**src/rtl/i2c_master_tx.sv**
```systemverilog
// Write-only I2C bus master: START, 7-bit address + W, data bytes with ACK checks, STOP.
// SCL/SDA are open-drain style drives (0 = pull low, 1 = release).
module i2c_master_tx #(
    parameter int QDIV = 4
) (
    input  logic       clk,
    input  logic       n_rst,
    input  logic       start_req,
    input  logic [6:0] slave_addr,
    input  logic [7:0] tx_data,
    input  logic       tx_valid,
    input  logic       tx_last,
    output logic       tx_ready,
    input  logic       sda_in,
    output logic       scl_out,
    output logic       sda_out,
    output logic       busy,
    output logic       done,
    output logic       nack
);

    localparam int QW = (QDIV > 1) ? $clog2(QDIV) : 1;
    localparam logic [QW-1:0] QLAST = QW'(QDIV - 1);

    localparam logic [2:0] S_IDLE     = 3'd0;
    localparam logic [2:0] S_START    = 3'd1;
    localparam logic [2:0] S_ADDR     = 3'd2;
    localparam logic [2:0] S_ADDR_ACK = 3'd3;
    localparam logic [2:0] S_WAIT     = 3'd4;
    localparam logic [2:0] S_DATA     = 3'd5;
    localparam logic [2:0] S_DATA_ACK = 3'd6;
    localparam logic [2:0] S_STOP     = 3'd7;

    logic [2:0]    state_q, state_d;
    logic [QW-1:0] qcnt_q, qcnt_d;
    logic [1:0]    phase_q, phase_d;
    logic [2:0]    bitcnt_q, bitcnt_d;
    logic [7:0]    byte_q, byte_d;
    logic          last_q, last_d;
    logic          nack_seen_q, nack_seen_d;
    logic          scl_q, scl_d, sda_q, sda_d;
    logic          busy_q, busy_d, done_q, done_d, nack_q, nack_d;
    logic          qend, slot_end;

    assign qend     = (qcnt_q == QLAST);
    assign slot_end = qend && (phase_q == 2'd3);

    // Next-state, timing counters and per-transaction bookkeeping
    always_comb begin
        state_d     = state_q;
        bitcnt_d    = bitcnt_q;
        byte_d      = byte_q;
        last_d      = last_q;
        nack_seen_d = nack_seen_q;
        nack_d      = 1'b0;
        done_d      = 1'b0;

        // Quarter/phase timers freeze while idle or stretching SCL for data
        if (state_q == S_IDLE || state_q == S_WAIT) begin
            qcnt_d  = qcnt_q;
            phase_d = phase_q;
        end else if (qend) begin
            qcnt_d  = '0;
            phase_d = phase_q + 2'd1;
        end else begin
            qcnt_d  = qcnt_q + QW'(1);
            phase_d = phase_q;
        end

        case (state_q)
            S_IDLE: begin
                if (start_req) begin
                    state_d     = S_START;
                    byte_d      = {slave_addr, 1'b0};
                    nack_seen_d = 1'b0;
                end else begin
                    state_d = S_IDLE;
                end
            end
            S_START: begin
                if (slot_end) begin
                    state_d = S_ADDR;
                end else begin
                    state_d = S_START;
                end
            end
            S_ADDR, S_DATA: begin
                if (slot_end) begin
                    bitcnt_d = bitcnt_q + 3'd1;
                    if (bitcnt_q == 3'd7) begin
                        state_d = (state_q == S_ADDR) ? S_ADDR_ACK : S_DATA_ACK;
                    end else begin
                        state_d = state_q;
                    end
                end else begin
                    state_d = state_q;
                end
            end
            S_ADDR_ACK, S_DATA_ACK: begin
                if (qend && phase_q == 2'd2 && sda_in) begin
                    nack_d      = 1'b1;
                    nack_seen_d = 1'b1;
                end else begin
                    nack_d = 1'b0;
                end
                if (slot_end) begin
                    if (nack_seen_q) begin
                        state_d = S_STOP;
                    end else if (state_q == S_ADDR_ACK || !last_q) begin
                        state_d = S_WAIT;
                    end else begin
                        state_d = S_STOP;
                    end
                end else begin
                    state_d = state_q;
                end
            end
            S_WAIT: begin
                if (tx_valid) begin
                    state_d = S_DATA;
                    byte_d  = tx_data;
                    last_d  = tx_last;
                end else begin
                    state_d = S_WAIT;
                end
            end
            S_STOP: begin
                if (slot_end) begin
                    state_d = S_IDLE;
                    done_d  = !nack_seen_q;
                end else begin
                    state_d = S_STOP;
                end
            end
            default: begin
                state_d = S_IDLE;
            end
        endcase
    end

    // Bus levels derived from the upcoming state so the drives are registered
    always_comb begin
        scl_d  = 1'b1;
        sda_d  = 1'b1;
        busy_d = (state_d != S_IDLE);
        case (state_d)
            S_IDLE: begin
                scl_d = 1'b1;
                sda_d = 1'b1;
            end
            S_START: begin
                scl_d = (phase_d != 2'd3);
                sda_d = (phase_d < 2'd2);
            end
            S_ADDR, S_DATA: begin
                scl_d = phase_d[1];
                sda_d = byte_d[3'd7 - bitcnt_d];
            end
            S_ADDR_ACK, S_DATA_ACK: begin
                scl_d = phase_d[1];
                sda_d = 1'b1;
            end
            S_WAIT: begin
                scl_d = 1'b0;
                sda_d = 1'b0;
            end
            S_STOP: begin
                scl_d = (phase_d != 2'd0);
                sda_d = phase_d[1];
            end
            default: begin
                scl_d = 1'b1;
                sda_d = 1'b1;
            end
        endcase
    end

    // State and output registers with synchronous active-high reset
    always_ff @(posedge clk) begin
        if (n_rst) begin
            state_q     <= S_IDLE;
            qcnt_q      <= '0;
            phase_q     <= 2'd0;
            bitcnt_q    <= 3'd0;
            byte_q      <= 8'd0;
            last_q      <= 1'b0;
            nack_seen_q <= 1'b0;
            scl_q       <= 1'b1;
            sda_q       <= 1'b1;
            busy_q      <= 1'b0;
            done_q      <= 1'b0;
            nack_q      <= 1'b0;
        end else begin
            state_q     <= state_d;
            qcnt_q      <= qcnt_d;
            phase_q     <= phase_d;
            bitcnt_q    <= bitcnt_d;
            byte_q      <= byte_d;
            last_q      <= last_d;
            nack_seen_q <= nack_seen_d;
            scl_q       <= scl_d;
            sda_q       <= sda_d;
            busy_q      <= busy_d;
            done_q      <= done_d;
            nack_q      <= nack_d;
        end
    end

    // Byte handshake completes in the same cycle tx_valid is seen in WAIT
    assign tx_ready = (state_q == S_WAIT) && tx_valid;
    assign scl_out  = scl_q;
    assign sda_out  = sda_q;
    assign busy     = busy_q;
    assign done     = done_q;
    assign nack     = nack_q;

endmodule

```
**config.mk**
```make
export PLATFORM = asap7
export DESIGN_NAME = i2c_master_tx
export DESIGN_NICKNAME = d
export VERILOG_FILES = /design/src/rtl/i2c_master_tx.sv
export SDC_FILE = /design/constraint.sdc
export NUM_CORES = 1
export LEC_CHECK = 0
export BUFFER_PORTS_ARGS = -buffer_cell BUFx2_ASAP7_75t_R
export CORE_UTILIZATION = 54
export CORNER = WC
export CTS_BUF_LIST = BUFx8_ASAP7_75t_R
export DETAILED_ROUTE_END_ITERATION = 7
export PLACE_DENSITY = 0.79
export SLEW_MARGIN = 10
export SYNTH_ARGS = -nofsm -noshare
export SYNTH_HDL_FRONTEND = slang
export SYNTH_SLANG_ARGS = --single-unit
```
**constraint.sdc**
```tcl
# times in ps, capacitances in fF
create_clock -name clk -period 542 [get_ports clk]
set_clock_uncertainty 5 [all_clocks]
set_input_delay 81.3 -clock clk [delete_from_list [all_inputs] [get_ports clk]]
set_output_delay 81.3 -clock clk [all_outputs]
set_load 10 [all_outputs]
```
==> results of run 1 <==
registers in the layout, indices dropped and copies added, names as in the netlist:
register     cells
last_q           1
sda_out          1
state_q          3
done             1
qcnt_q           2
busy             1
nack             1
phase_q          2
nack_seen_q      1
bitcnt_q         3
byte_q           8
scl_out          1
worst reg2reg max path, delay by kind of cell, from the launching register on:
| kind | cells | stage delay, ps |
|---|---|---|
| AND/OR/NAND/NOR | 3 | 139 |
| buffers and inverters | 2 | 111 |
| flip-flops | 1 | 120 |
| AO/OA/AOI/OAI | 3 | 143 |
cell families after synthesis:
| family | synth area share (%) |
|---|---|
| XOR/XNOR | 3.56 |
| AO/OA/AOI/OAI | 31.9 |
| flip-flops | 27.0 |
| AND/OR/NAND/NOR | 27.3 |
| buffers and inverters | 10.3 |
cell type report:
class	count	area [sq um]
Clock buffer	3	0.525
Clock inverter	1	0.0875
Sequential cell	25	7.29
Multi-Input combinational cell	145	17.0
Timing Repair Buffer	44	3.21
Tap cell	50	1.46
Fill cell	261	16.5
Inverter	30	1.31
synth_stat cells:
cell,instances
AND2x2,13
AND3x1,7
AND4x1,5
AND4x2,1
AND5x1,2
AO211x2,4
AO21x1,9
AO221x1,3
AO22x1,1
AO31x2,7
AO32x1,3
AOI211x1,3
AOI21x1,3
AOI22x1,1
BUFx2,12
BUFx3,1
BUFx6f,1
BUFx8,2
DFFHQNx1,25
INVx1,30
NAND2x1,10
NAND3x1,2
NOR2x1,12
NOR3x1,1
OA211x2,11
OA21x2,8
OA222x2,1
OA22x2,3
OAI21x1,4
OAI22x1,1
OR2x2,4
OR2x4,1
OR3x1,9
OR3x2,1
OR4x1,4
OR4x2,2
OR5x1,2
OR5x2,1
XNOR2x2,5
XOR2x2,1
power groups by stage:
stage                     clock (mW)  sequential, mW  combinational [mW]
after floorplan                    0          0.0473              0.0140
after global placement             0          0.0473              0.0174
after detailed placement           0          0.0473              0.0176
after CTS                     0.0302          0.0458              0.0176
after global routing          0.0313          0.0459              0.0184
final                         0.0300          0.0458              0.0176
per-layer routing:
| layer | wire length (um) | track usage (%) |
|---|---|---|
| M3 | 234 | 15.3 |
| M6 | 0 | 0 |
| M4 | 62 | 3.57 |
| M7 | 0 | 0 |
| M2 | 197 | 19.0 |
| M5 | 14 | 1.62 |
worst min-delay path by stage:
| stage | from | slack [ps] | end | cells after the start |
|---|---|---|---|---|
| after floorplan | nack_seen_q$_SDFFE_PP0P_ | 94 | nack_seen_q$_SDFFE_PP0P_ | 1 |
| after global placement | byte_q[0]$_SDFF_PP0_ | 101 | byte_q[0]$_SDFF_PP0_ | 2 |
| after detailed placement | byte_q[0]$_SDFF_PP0_ | 103 | byte_q[0]$_SDFF_PP0_ | 2 |
| after CTS | slave_addr[3] | 53 | byte_q[4]$_SDFF_PP0_ | 3 |
| after global routing | slave_addr[3] | 57 | byte_q[4]$_SDFF_PP0_ | 3 |
| final | slave_addr[3] | 54 | byte_q[4]$_SDFF_PP0_ | 3 |
==> metrics.md, run 1 <==
| Metric | Value |
|---|---|
| Status | `finished clean` |
| Combinational Power Share | `18.9%` |
| Fmax | `1920 MHz` |
| CP max-delay cell | `DFFHQNx1` |
| GRT Total Usage | `8.13%` |
| Critical Path Sink Type | `flip-flop` |
| DRT iter0 DRCs | `68` |
| Postcts setup bufs | `0` |
| Clock sink count | `25` |
| Area grow syn2layout | `14.1%` |
| Final period util | `96.1%` |
| WS Path Type | `reg2reg` |
| FF+latch count, synth | `25` |
| Number of global-route vias before repair | `1,863` |
| DIE AREA | `82.3 sq um` |
| Placed instance area | `30.2 sq um` |
| Fin util | `65.1%` |
| MaxCap Viol Count | `0` |
| CTS H-tree lvls | `1` |
| Die Ht | `9.07 um` |
| IO Pins | `27` |
| Port bufs | `26` |
| Via count | `2,006` |
| Final instance area | `30.8 sq um` |
| NumNets Final | `270` |
| GRT Residual Overflow | `0` |
| IR drop worst, VDD | `0.00115 V` |
| Fin. max-slew vios | `0` |
| Cell taking the most area after synthesis | `DFFHQNx1` |
| Mean Syn Cell Area | `0.125 sq um` |
| Final hold violation count | `0` |
| Die X | `9.07 um` |
| Syn. warnings | `1` |
| Crit path DAT | `579 ps` |
| Peak fanout along the critical path | `8` |
| Worst Hold Class | `in2reg` |
| Final GP Congestion | `0.520` |
| Flop pwr share | `49.1%` |
| Root Driver | `BUFx8` |
| RSZ-0062 raised after global routing | `no` |
| Endpoints failing setup | `0` |
| Max Root-Sink Buffers | `2` |
| Sequential share of the synthesized area | `27.0%` |
| Drt drc | `0` |
| Routed WL | `508 um` |
| Pwr dens | `3030 nW/um^2` |
| Netlist cell types | `40` |
| Critical path buffer and inverter count | `2` |
| Cell family contributing the most delay on the critical path | `compound AO/OA/AOI/OAI gates` |
| Switching Fraction | `25.8%` |
| Setup crit start | `state_q[1]$_SDFF_PP0_` |
| Reg2reg setup slack | `21 ps` |
| ANT cells | `0` |
| Most frequent cells in the layout | `BUFx2, INVx1, DFFHQNx1` |
| Worst slack at placement | `27.3 ps` |
| Worst R2R End | `sda_out$_SDFF_PP1_` |
| Req. time, crit path | `600 ps` |
| LEAKAGE | `379 nW` |
| Critical Path End | `sda_out$_SDFF_PP1_` |
| Dpl cells | `294` |
| Clock latency at the later pin of the worst-skew pair | `66 ps` |
| Commonest non-fill, non-tap cell in the layout | `BUFx2` |
| Layout cell share with drive strength beyond 1 | `44.8%` |
| Cell Chain, Critical Path | `BUFx2 > OR5x1 > OA211x2 > OAI21x1 > BUFx2 > NAND3x1 > AO32x1 > OR3x2` |
| Cell-internal power | `69.0 uW` |
| Largest net degree at the start of global routing | `16` |
| Net load switching power | `24.1 uW` |
| Synth top area cells | `DFFHQNx1, AO31x2, INVx1, OA211x2, AND2x2` |
| First-pass DRT Iterations | `4` |
| Setup TNS | `0 ps` |
| CP max stage delay | `120 ps` |
| R2R Path Start | `state_q[1]$_SDFF_PP0_` |
| Global-route wire length before repair | `830 um` |
| Overall power | `93.4 uW` |
| CTS resizes | `0` |
| CTS tree | `done` |
| Clk network pwr share | `32.1%` |
| Relative slew slack | `54.5%` |
| Post-DRT Antenna Nets | `0` |
| Initial Util | `57.0%` |
| Final HPWL DP | `409 um` |
| CP Launch Type | `flip-flop` |
| Worst r2r path cells | `8` |
| Vias per inst | `6.73` |
| Mapped Area | `27.0 sq um` |
| Area share of the largest cell type after synthesis | `27.0%` |
| # rows | `25` |
| Worst hold margin | `53.9 ps` |
| WP depth | `8` |
| Synthesized Nets | `237` |
| Reg clk slew, reported paths | `28 ps` |
| Min Tclk post-route | `521 ps` |
| Worst slew pin tran | `146 ps` |
| Syn Inst Count | `216` |
| Setup WS post-layout | `21.4 ps` |
| WL/cell | `1.70 um` |
| Num CTS Buffers | `3` |
| Cts hold-fix bufs | `0` |
| Core area | `47.4 sq um` |
| CP dominant cell by count | `BUFx2` |
| Layout Cells excl Fill | `298` |
Note: power is estimated with default switching activity, not from simulation.
==> inputs of run 2 (changes only) <==
--- a/config.mk
+++ b/config.mk
@@ -6,11 +6,14 @@
 export NUM_CORES = 1
 export LEC_CHECK = 0
 export BUFFER_PORTS_ARGS = -buffer_cell BUFx2_ASAP7_75t_R
-export CORE_UTILIZATION = 54
+export CELL_PAD_IN_SITES_DETAIL_PLACEMENT = 0
+export CELL_PAD_IN_SITES_GLOBAL_PLACEMENT = 1
+export CORE_ASPECT_RATIO = 1.2
+export CORE_UTILIZATION = 42
 export CORNER = WC
 export CTS_BUF_LIST = BUFx8_ASAP7_75t_R
 export DETAILED_ROUTE_END_ITERATION = 7
-export PLACE_DENSITY = 0.79
+export PLACE_DENSITY = 0.78
 export SLEW_MARGIN = 10
 export SYNTH_ARGS = -nofsm -noshare
 export SYNTH_HDL_FRONTEND = slang
==> metrics.md, run 2 (synthesis results as in run 1) <==
| Metric | Value |
|---|---|
| Core area | `63.0 sq um` |
| Crit path DAT | `574 ps` |
| Commonest non-fill, non-tap cell in the layout | `BUFx2` |
| Top Registers | `byte_q (8), bitcnt_q (3), state_q (3)` |
| Peak fanout along the critical path | `10` |
| Status | `finished clean` |
| Die X | `9.32 um` |
| Postcts setup bufs | `0` |
| Reg2reg setup slack | `27 ps` |
| Largest net degree at the start of global routing | `16` |
| Final instance area | `31.2 sq um` |
| CP Launch Type | `flip-flop` |
| ANT cells | `0` |
| Pwr dens | `2980 nW/um^2` |
| Clock sink count | `25` |
| Layout Cells excl Fill | `312` |
| Cell family contributing the most delay on the critical path | `simple AND/OR/NAND/NOR gates` |
| Fin util | `49.6%` |
| Cts hold-fix bufs | `0` |
| Final hold violation count | `0` |
| CP max stage delay | `122 ps` |
| Critical path buffer and inverter count | `1` |
| LEAKAGE | `379 nW` |
| Worst r2r path cells | `8` |
| Setup WS post-layout | `27.5 ps` |
| Dpl cells | `308` |
| Worst slack at placement | `27.4 ps` |
| Port bufs | `26` |
| Die Ht | `10.8 um` |
| Max Root-Sink Buffers | `2` |
| Area grow syn2layout | `15.5%` |
| NumNets Final | `270` |
| First-pass DRT Iterations | `3` |
| Final HPWL DP | `414 um` |
| Cell Chain, Critical Path | `NAND2x1 > OR3x1 > BUFx2 > AO31x2 > AO221x1 > AOI22x1 > OA222x2 > OR3x2` |
| Final GP Congestion | `0.510` |
| Clock latency at the later pin of the worst-skew pair | `66 ps` |
| Worst hold margin | `54.9 ps` |
| R2R Path Start | `state_q[0]$_SDFF_PP0_` |
| Fill cells | `338` |
| Endpoints failing setup | `0` |
| Req. time, crit path | `601 ps` |
| DIE AREA | `101 sq um` |
| Fin. max-slew vios | `0` |
| Min Tclk post-route | `515 ps` |
| Worst R2R End | `sda_out$_SDFF_PP1_` |
| WS Path Type | `reg2reg` |
| Number of global-route vias before repair | `1,838` |
| Final period util | `94.9%` |
| CP max-delay cell | `DFFHQNx1` |
| Drt drc | `0` |
| CTS resizes | `0` |
| Worst slew pin tran | `148 ps` |
| IO Pins | `27` |
| Layout cell share with drive strength beyond 1 | `44.8%` |
| WL/cell | `1.69 um` |
| Fmax | `1940 MHz` |
| # rows | `32` |
| Placed instance area | `30.6 sq um` |
| Worst Hold Class | `in2reg` |
| Via count | `1,992` |
| Max reg flops | `8` |
| Most frequent cells in the layout | `BUFx2, INVx1, DFFHQNx1` |
| Critical Path End | `sda_out$_SDFF_PP1_` |
| MaxCap Viol Count | `0` |
| Routed WL | `526 um` |
| RSZ-0062 raised after global routing | `no` |
| Overall power | `93.0 uW` |
| Global-route wire length before repair | `831 um` |
| DRT iter0 DRCs | `55` |
| Root Driver | `BUFx8` |
| WP depth | `8` |
| Initial Util | `42.9%` |
| Setup TNS | `0 ps` |
| CTS tree | `done` |
| IR drop worst, VDD | `0.00115 V` |
| Num CTS Buffers | `3` |
| Setup crit start | `state_q[0]$_SDFF_PP0_` |
| Relative slew slack | `53.9%` |
| Post-DRT Antenna Nets | `0` |
| Critical Path Sink Type | `flip-flop` |
| Largest register by flop count | `byte_q` |
| Reg clk slew, reported paths | `27 ps` |
| CTS H-tree lvls | `1` |
| GRT Residual Overflow | `0` |
| GRT Total Usage | `6.53%` |
| Vias per inst | `6.38` |
## run 2: layout make-up
cell class                      count  area [sq um]  share of cell area, %
Multi-Input combinational cell    145          17.0                   54.3
Clock inverter                      1        0.0583                  0.187
Sequential cell                    25          7.29                   23.4
Tap cell                           64          1.87                   5.98
Clock buffer                        3         0.525                   1.68
Timing Repair Buffer               44          3.21                   10.3
Inverter                           30          1.31                   4.20
## run 2: layer usage
layer	global-route usage (%)	wire length (um)	part of all wire, %
M7	0	0	0
M6	0	0	0
M5	1.82	16	3.0
M4	1.42	34	6.5
M3	14.1	262	50
M2	14.1	212	40
## run 2: worst register-to-register path: cells and delay by family, from the launching register on
family	cells	stage delay (ps)
simple gates	3	181
compound gates	4	154
flops	1	122
buf+inv	1	50
## run 2: how the worst min path moves through the flow
| stage | slack, ps | end | depth (start not counted) | start |
|---|---|---|---|---|
| after floorplan | 94 | nack_seen_q$_SDFFE_PP0P_ | 1 | nack_seen_q$_SDFFE_PP0P_ |
| after global placement | 101 | byte_q[0]$_SDFF_PP0_ | 2 | byte_q[0]$_SDFF_PP0_ |
| after detailed placement | 102 | byte_q[0]$_SDFF_PP0_ | 2 | byte_q[0]$_SDFF_PP0_ |
| after CTS | 55 | byte_q[4]$_SDFF_PP0_ | 3 | slave_addr[3] |
| after global routing | 56 | last_q$_SDFFE_PP0P_ | 2 | tx_last |
| final | 55 | byte_q[4]$_SDFF_PP0_ | 3 | slave_addr[3] |
## run 2: report_power, final
part	switching [mW]	leakage [nW]	internal, mW	total (mW)
Sequential	0.000830	67.7	0.0449	0.0458
Clock	0.0144	10.6	0.0152	0.0296
Combinational	0.00874	300	0.00849	0.0175
==> inputs of run 3 (changes only) <==
--- a/config.mk
+++ b/config.mk
@@ -6,14 +6,13 @@
 export NUM_CORES = 1
 export LEC_CHECK = 0
 export BUFFER_PORTS_ARGS = -buffer_cell BUFx2_ASAP7_75t_R
-export CELL_PAD_IN_SITES_DETAIL_PLACEMENT = 0
-export CELL_PAD_IN_SITES_GLOBAL_PLACEMENT = 1
 export CORE_ASPECT_RATIO = 1.2
-export CORE_UTILIZATION = 42
+export CORE_UTILIZATION = 54
 export CORNER = WC
 export CTS_BUF_LIST = BUFx8_ASAP7_75t_R
 export DETAILED_ROUTE_END_ITERATION = 7
-export PLACE_DENSITY = 0.78
+export GPL_TIMING_DRIVEN = 0
+export PLACE_DENSITY = 0.8
 export SLEW_MARGIN = 10
 export SYNTH_ARGS = -nofsm -noshare
 export SYNTH_HDL_FRONTEND = slang
==> metrics.md, run 3 (synthesis results as in run 1) <==
| Metric | Value |
|---|---|
| NumNets Final | `278` |
| CTS H-tree lvls | `1` |
| Max reg flops | `8` |
| IO Pins | `27` |
| Clock sink count | `25` |
| Final period util | `97.3%` |
| CTS tree | `done` |
| First-pass DRT Iterations | `3` |
| CP max stage delay | `115 ps` |
| Global-route wire length before repair | `798 um` |
| Final hold violation count | `0` |
| Routed WL | `510 um` |
| Core area | `48.6 sq um` |
| Num CTS Buffers | `3` |
| Min Tclk post-route | `528 ps` |
| Status | `finished clean` |
| Reg2reg setup slack | `14 ps` |
| Relative slew slack | `70.0%` |
| Largest net degree at the start of global routing | `15` |
| Layout Cells excl Fill | `312` |
| Root Driver | `BUFx8` |
| Drt drc | `0` |
| RSZ-0062 raised after global routing | `no` |
| MaxCap Viol Count | `0` |
| Peak fanout along the critical path | `10` |
| Setup WS post-layout | `14.4 ps` |
| Top Registers | `byte_q (8), bitcnt_q (3), state_q (3)` |
| Via count | `2,084` |
| Fmax | `1900 MHz` |
| Die X | `8.46 um` |
| Worst Hold Class | `in2reg` |
| # rows | `28` |
| Final HPWL DP | `391 um` |
| Worst slew pin tran | `96.1 ps` |
| Vias per inst | `6.68` |
| Endpoints failing setup | `0` |
| WL/cell | `1.63 um` |
| Pwr dens | `2940 nW/um^2` |
| CP max-delay cell | `DFFHQNx1` |
| Reg clk slew, reported paths | `28 ps` |
| WS Path Type | `reg2reg` |
| Overall power | `93.7 uW` |
| Most frequent cells in the layout | `BUFx2, INVx1, DFFHQNx1` |
| Area grow syn2layout | `18.1%` |
| Die Ht | `9.75 um` |
| Max Root-Sink Buffers | `2` |
| Final GP Congestion | `0.513` |
| Initial Util | `55.6%` |
| Cell Chain, Critical Path | `INVx1 > BUFx2 > AO21x1 > NAND2x1 > OA211x2 > OA211x2 > OA211x2 > AO211x2` |
| ANT cells | `0` |
| Dpl cells | `297` |
| GRT Total Usage | `7.59%` |
| Port bufs | `25` |
| IR drop worst, VDD | `0.00103 V` |
| Worst slack at placement | `-16.5 ps` |
| Worst hold margin | `56.1 ps` |
| Critical Path Sink Type | `flip-flop` |
| GRT Residual Overflow | `0` |
| Fin util | `65.7%` |
| Fin. max-slew vios | `0` |
| CP Launch Type | `flip-flop` |
| Largest register by flop count | `byte_q` |
| DIE AREA | `82.4 sq um` |
| Fill cells | `273` |
| Post-DRT Antenna Nets | `0` |
| Number of global-route vias before repair | `1,824` |
| CP dominant cell by count | `OA211x2` |
| Commonest non-fill, non-tap cell in the layout | `BUFx2` |
| Clock latency at the later pin of the worst-skew pair | `67 ps` |
| LEAKAGE | `400 nW` |
| Crit path DAT | `588 ps` |
| Req. time, crit path | `603 ps` |
| DRT iter0 DRCs | `44` |
| Layout cell share with drive strength beyond 1 | `46.5%` |
==> run 3: metrics by stage <==
| step | TNS (ps) | instance area, sq um |
|---|---|---|
| floorplan | 0 | 27.0 |
| global placement | -16.0 | 30.5 |
| detailed placement | -16.5 | 30.5 |
| CTS | 0 | 31.4 |
| global route | 0 | 31.9 |
| finish | 0 | 31.9 |
==> run 3: area by class of cell <==
| class | instances | area [sq um] | area share (%) |
|---|---|---|---|
| plain buffers | 16 | 1.46 | 4.57 |
| clock buffers | 3 | 0.525 | 1.65 |
| clock inverters | 1 | 0.0583 | 0.183 |
| inverters | 30 | 1.31 | 4.11 |
| multi-input cells | 145 | 17.0 | 53.2 |
| flip-flops and latches | 25 | 7.29 | 22.9 |
| well taps | 56 | 1.63 | 5.12 |
| repair buffers | 36 | 2.67 | 8.36 |
==> run 3: timing repair <==
item,4_1_cts,5_1_grt
resized for setup,0,0
pin swaps,1,1
hold buffers,0,0
setup buffers,5,6
endpoints found under the setup margin,1,2
==> run 3: where the power goes <==
group | total, mW | internal, mW | leakage (nW) | switching (mW)
Sequential | 0.0458 | 0.0449 | 67.7 | 0.000753
Combinational | 0.0190 | 0.00946 | 321 | 0.00922
Clock | 0.0289 | 0.0152 | 10.6 | 0.0137
Total | 0.0937 | 0.0696 | 400 | 0.0237
==> run 3: worst paths after layout <==
check	startpoint	endpoint	depth (start not counted)
worst max-delay path	state_q[2]$_SDFF_PP0_	scl_out$_SDFF_PP1_	8
worst min-delay path	slave_addr[3]	byte_q[4]$_SDFF_PP0_	3
worst max register to register	state_q[2]$_SDFF_PP0_	scl_out$_SDFF_PP1_	8
worst min register to register	byte_q[0]$_SDFF_PP0_	byte_q[0]$_SDFF_PP0_	2
==> run 3: critical path: cells and delay by family, from the launching register on <==
| family | cells | cell delay, ps |
|---|---|---|
| compound gates | 5 | 256 |
| simple gates | 1 | 22 |
| flops | 1 | 115 |
| buf+inv | 2 | 128 |
==> run 3: per-layer routing <==
layer,up-vias,global-route usage [%],routed length (um)
M3,132,14.7,255
M7,-,0,0
M2,1085,17.7,187
M1,848,-,-
M5,0,2.41,16
M4,19,2.09,51
M6,0,0,0
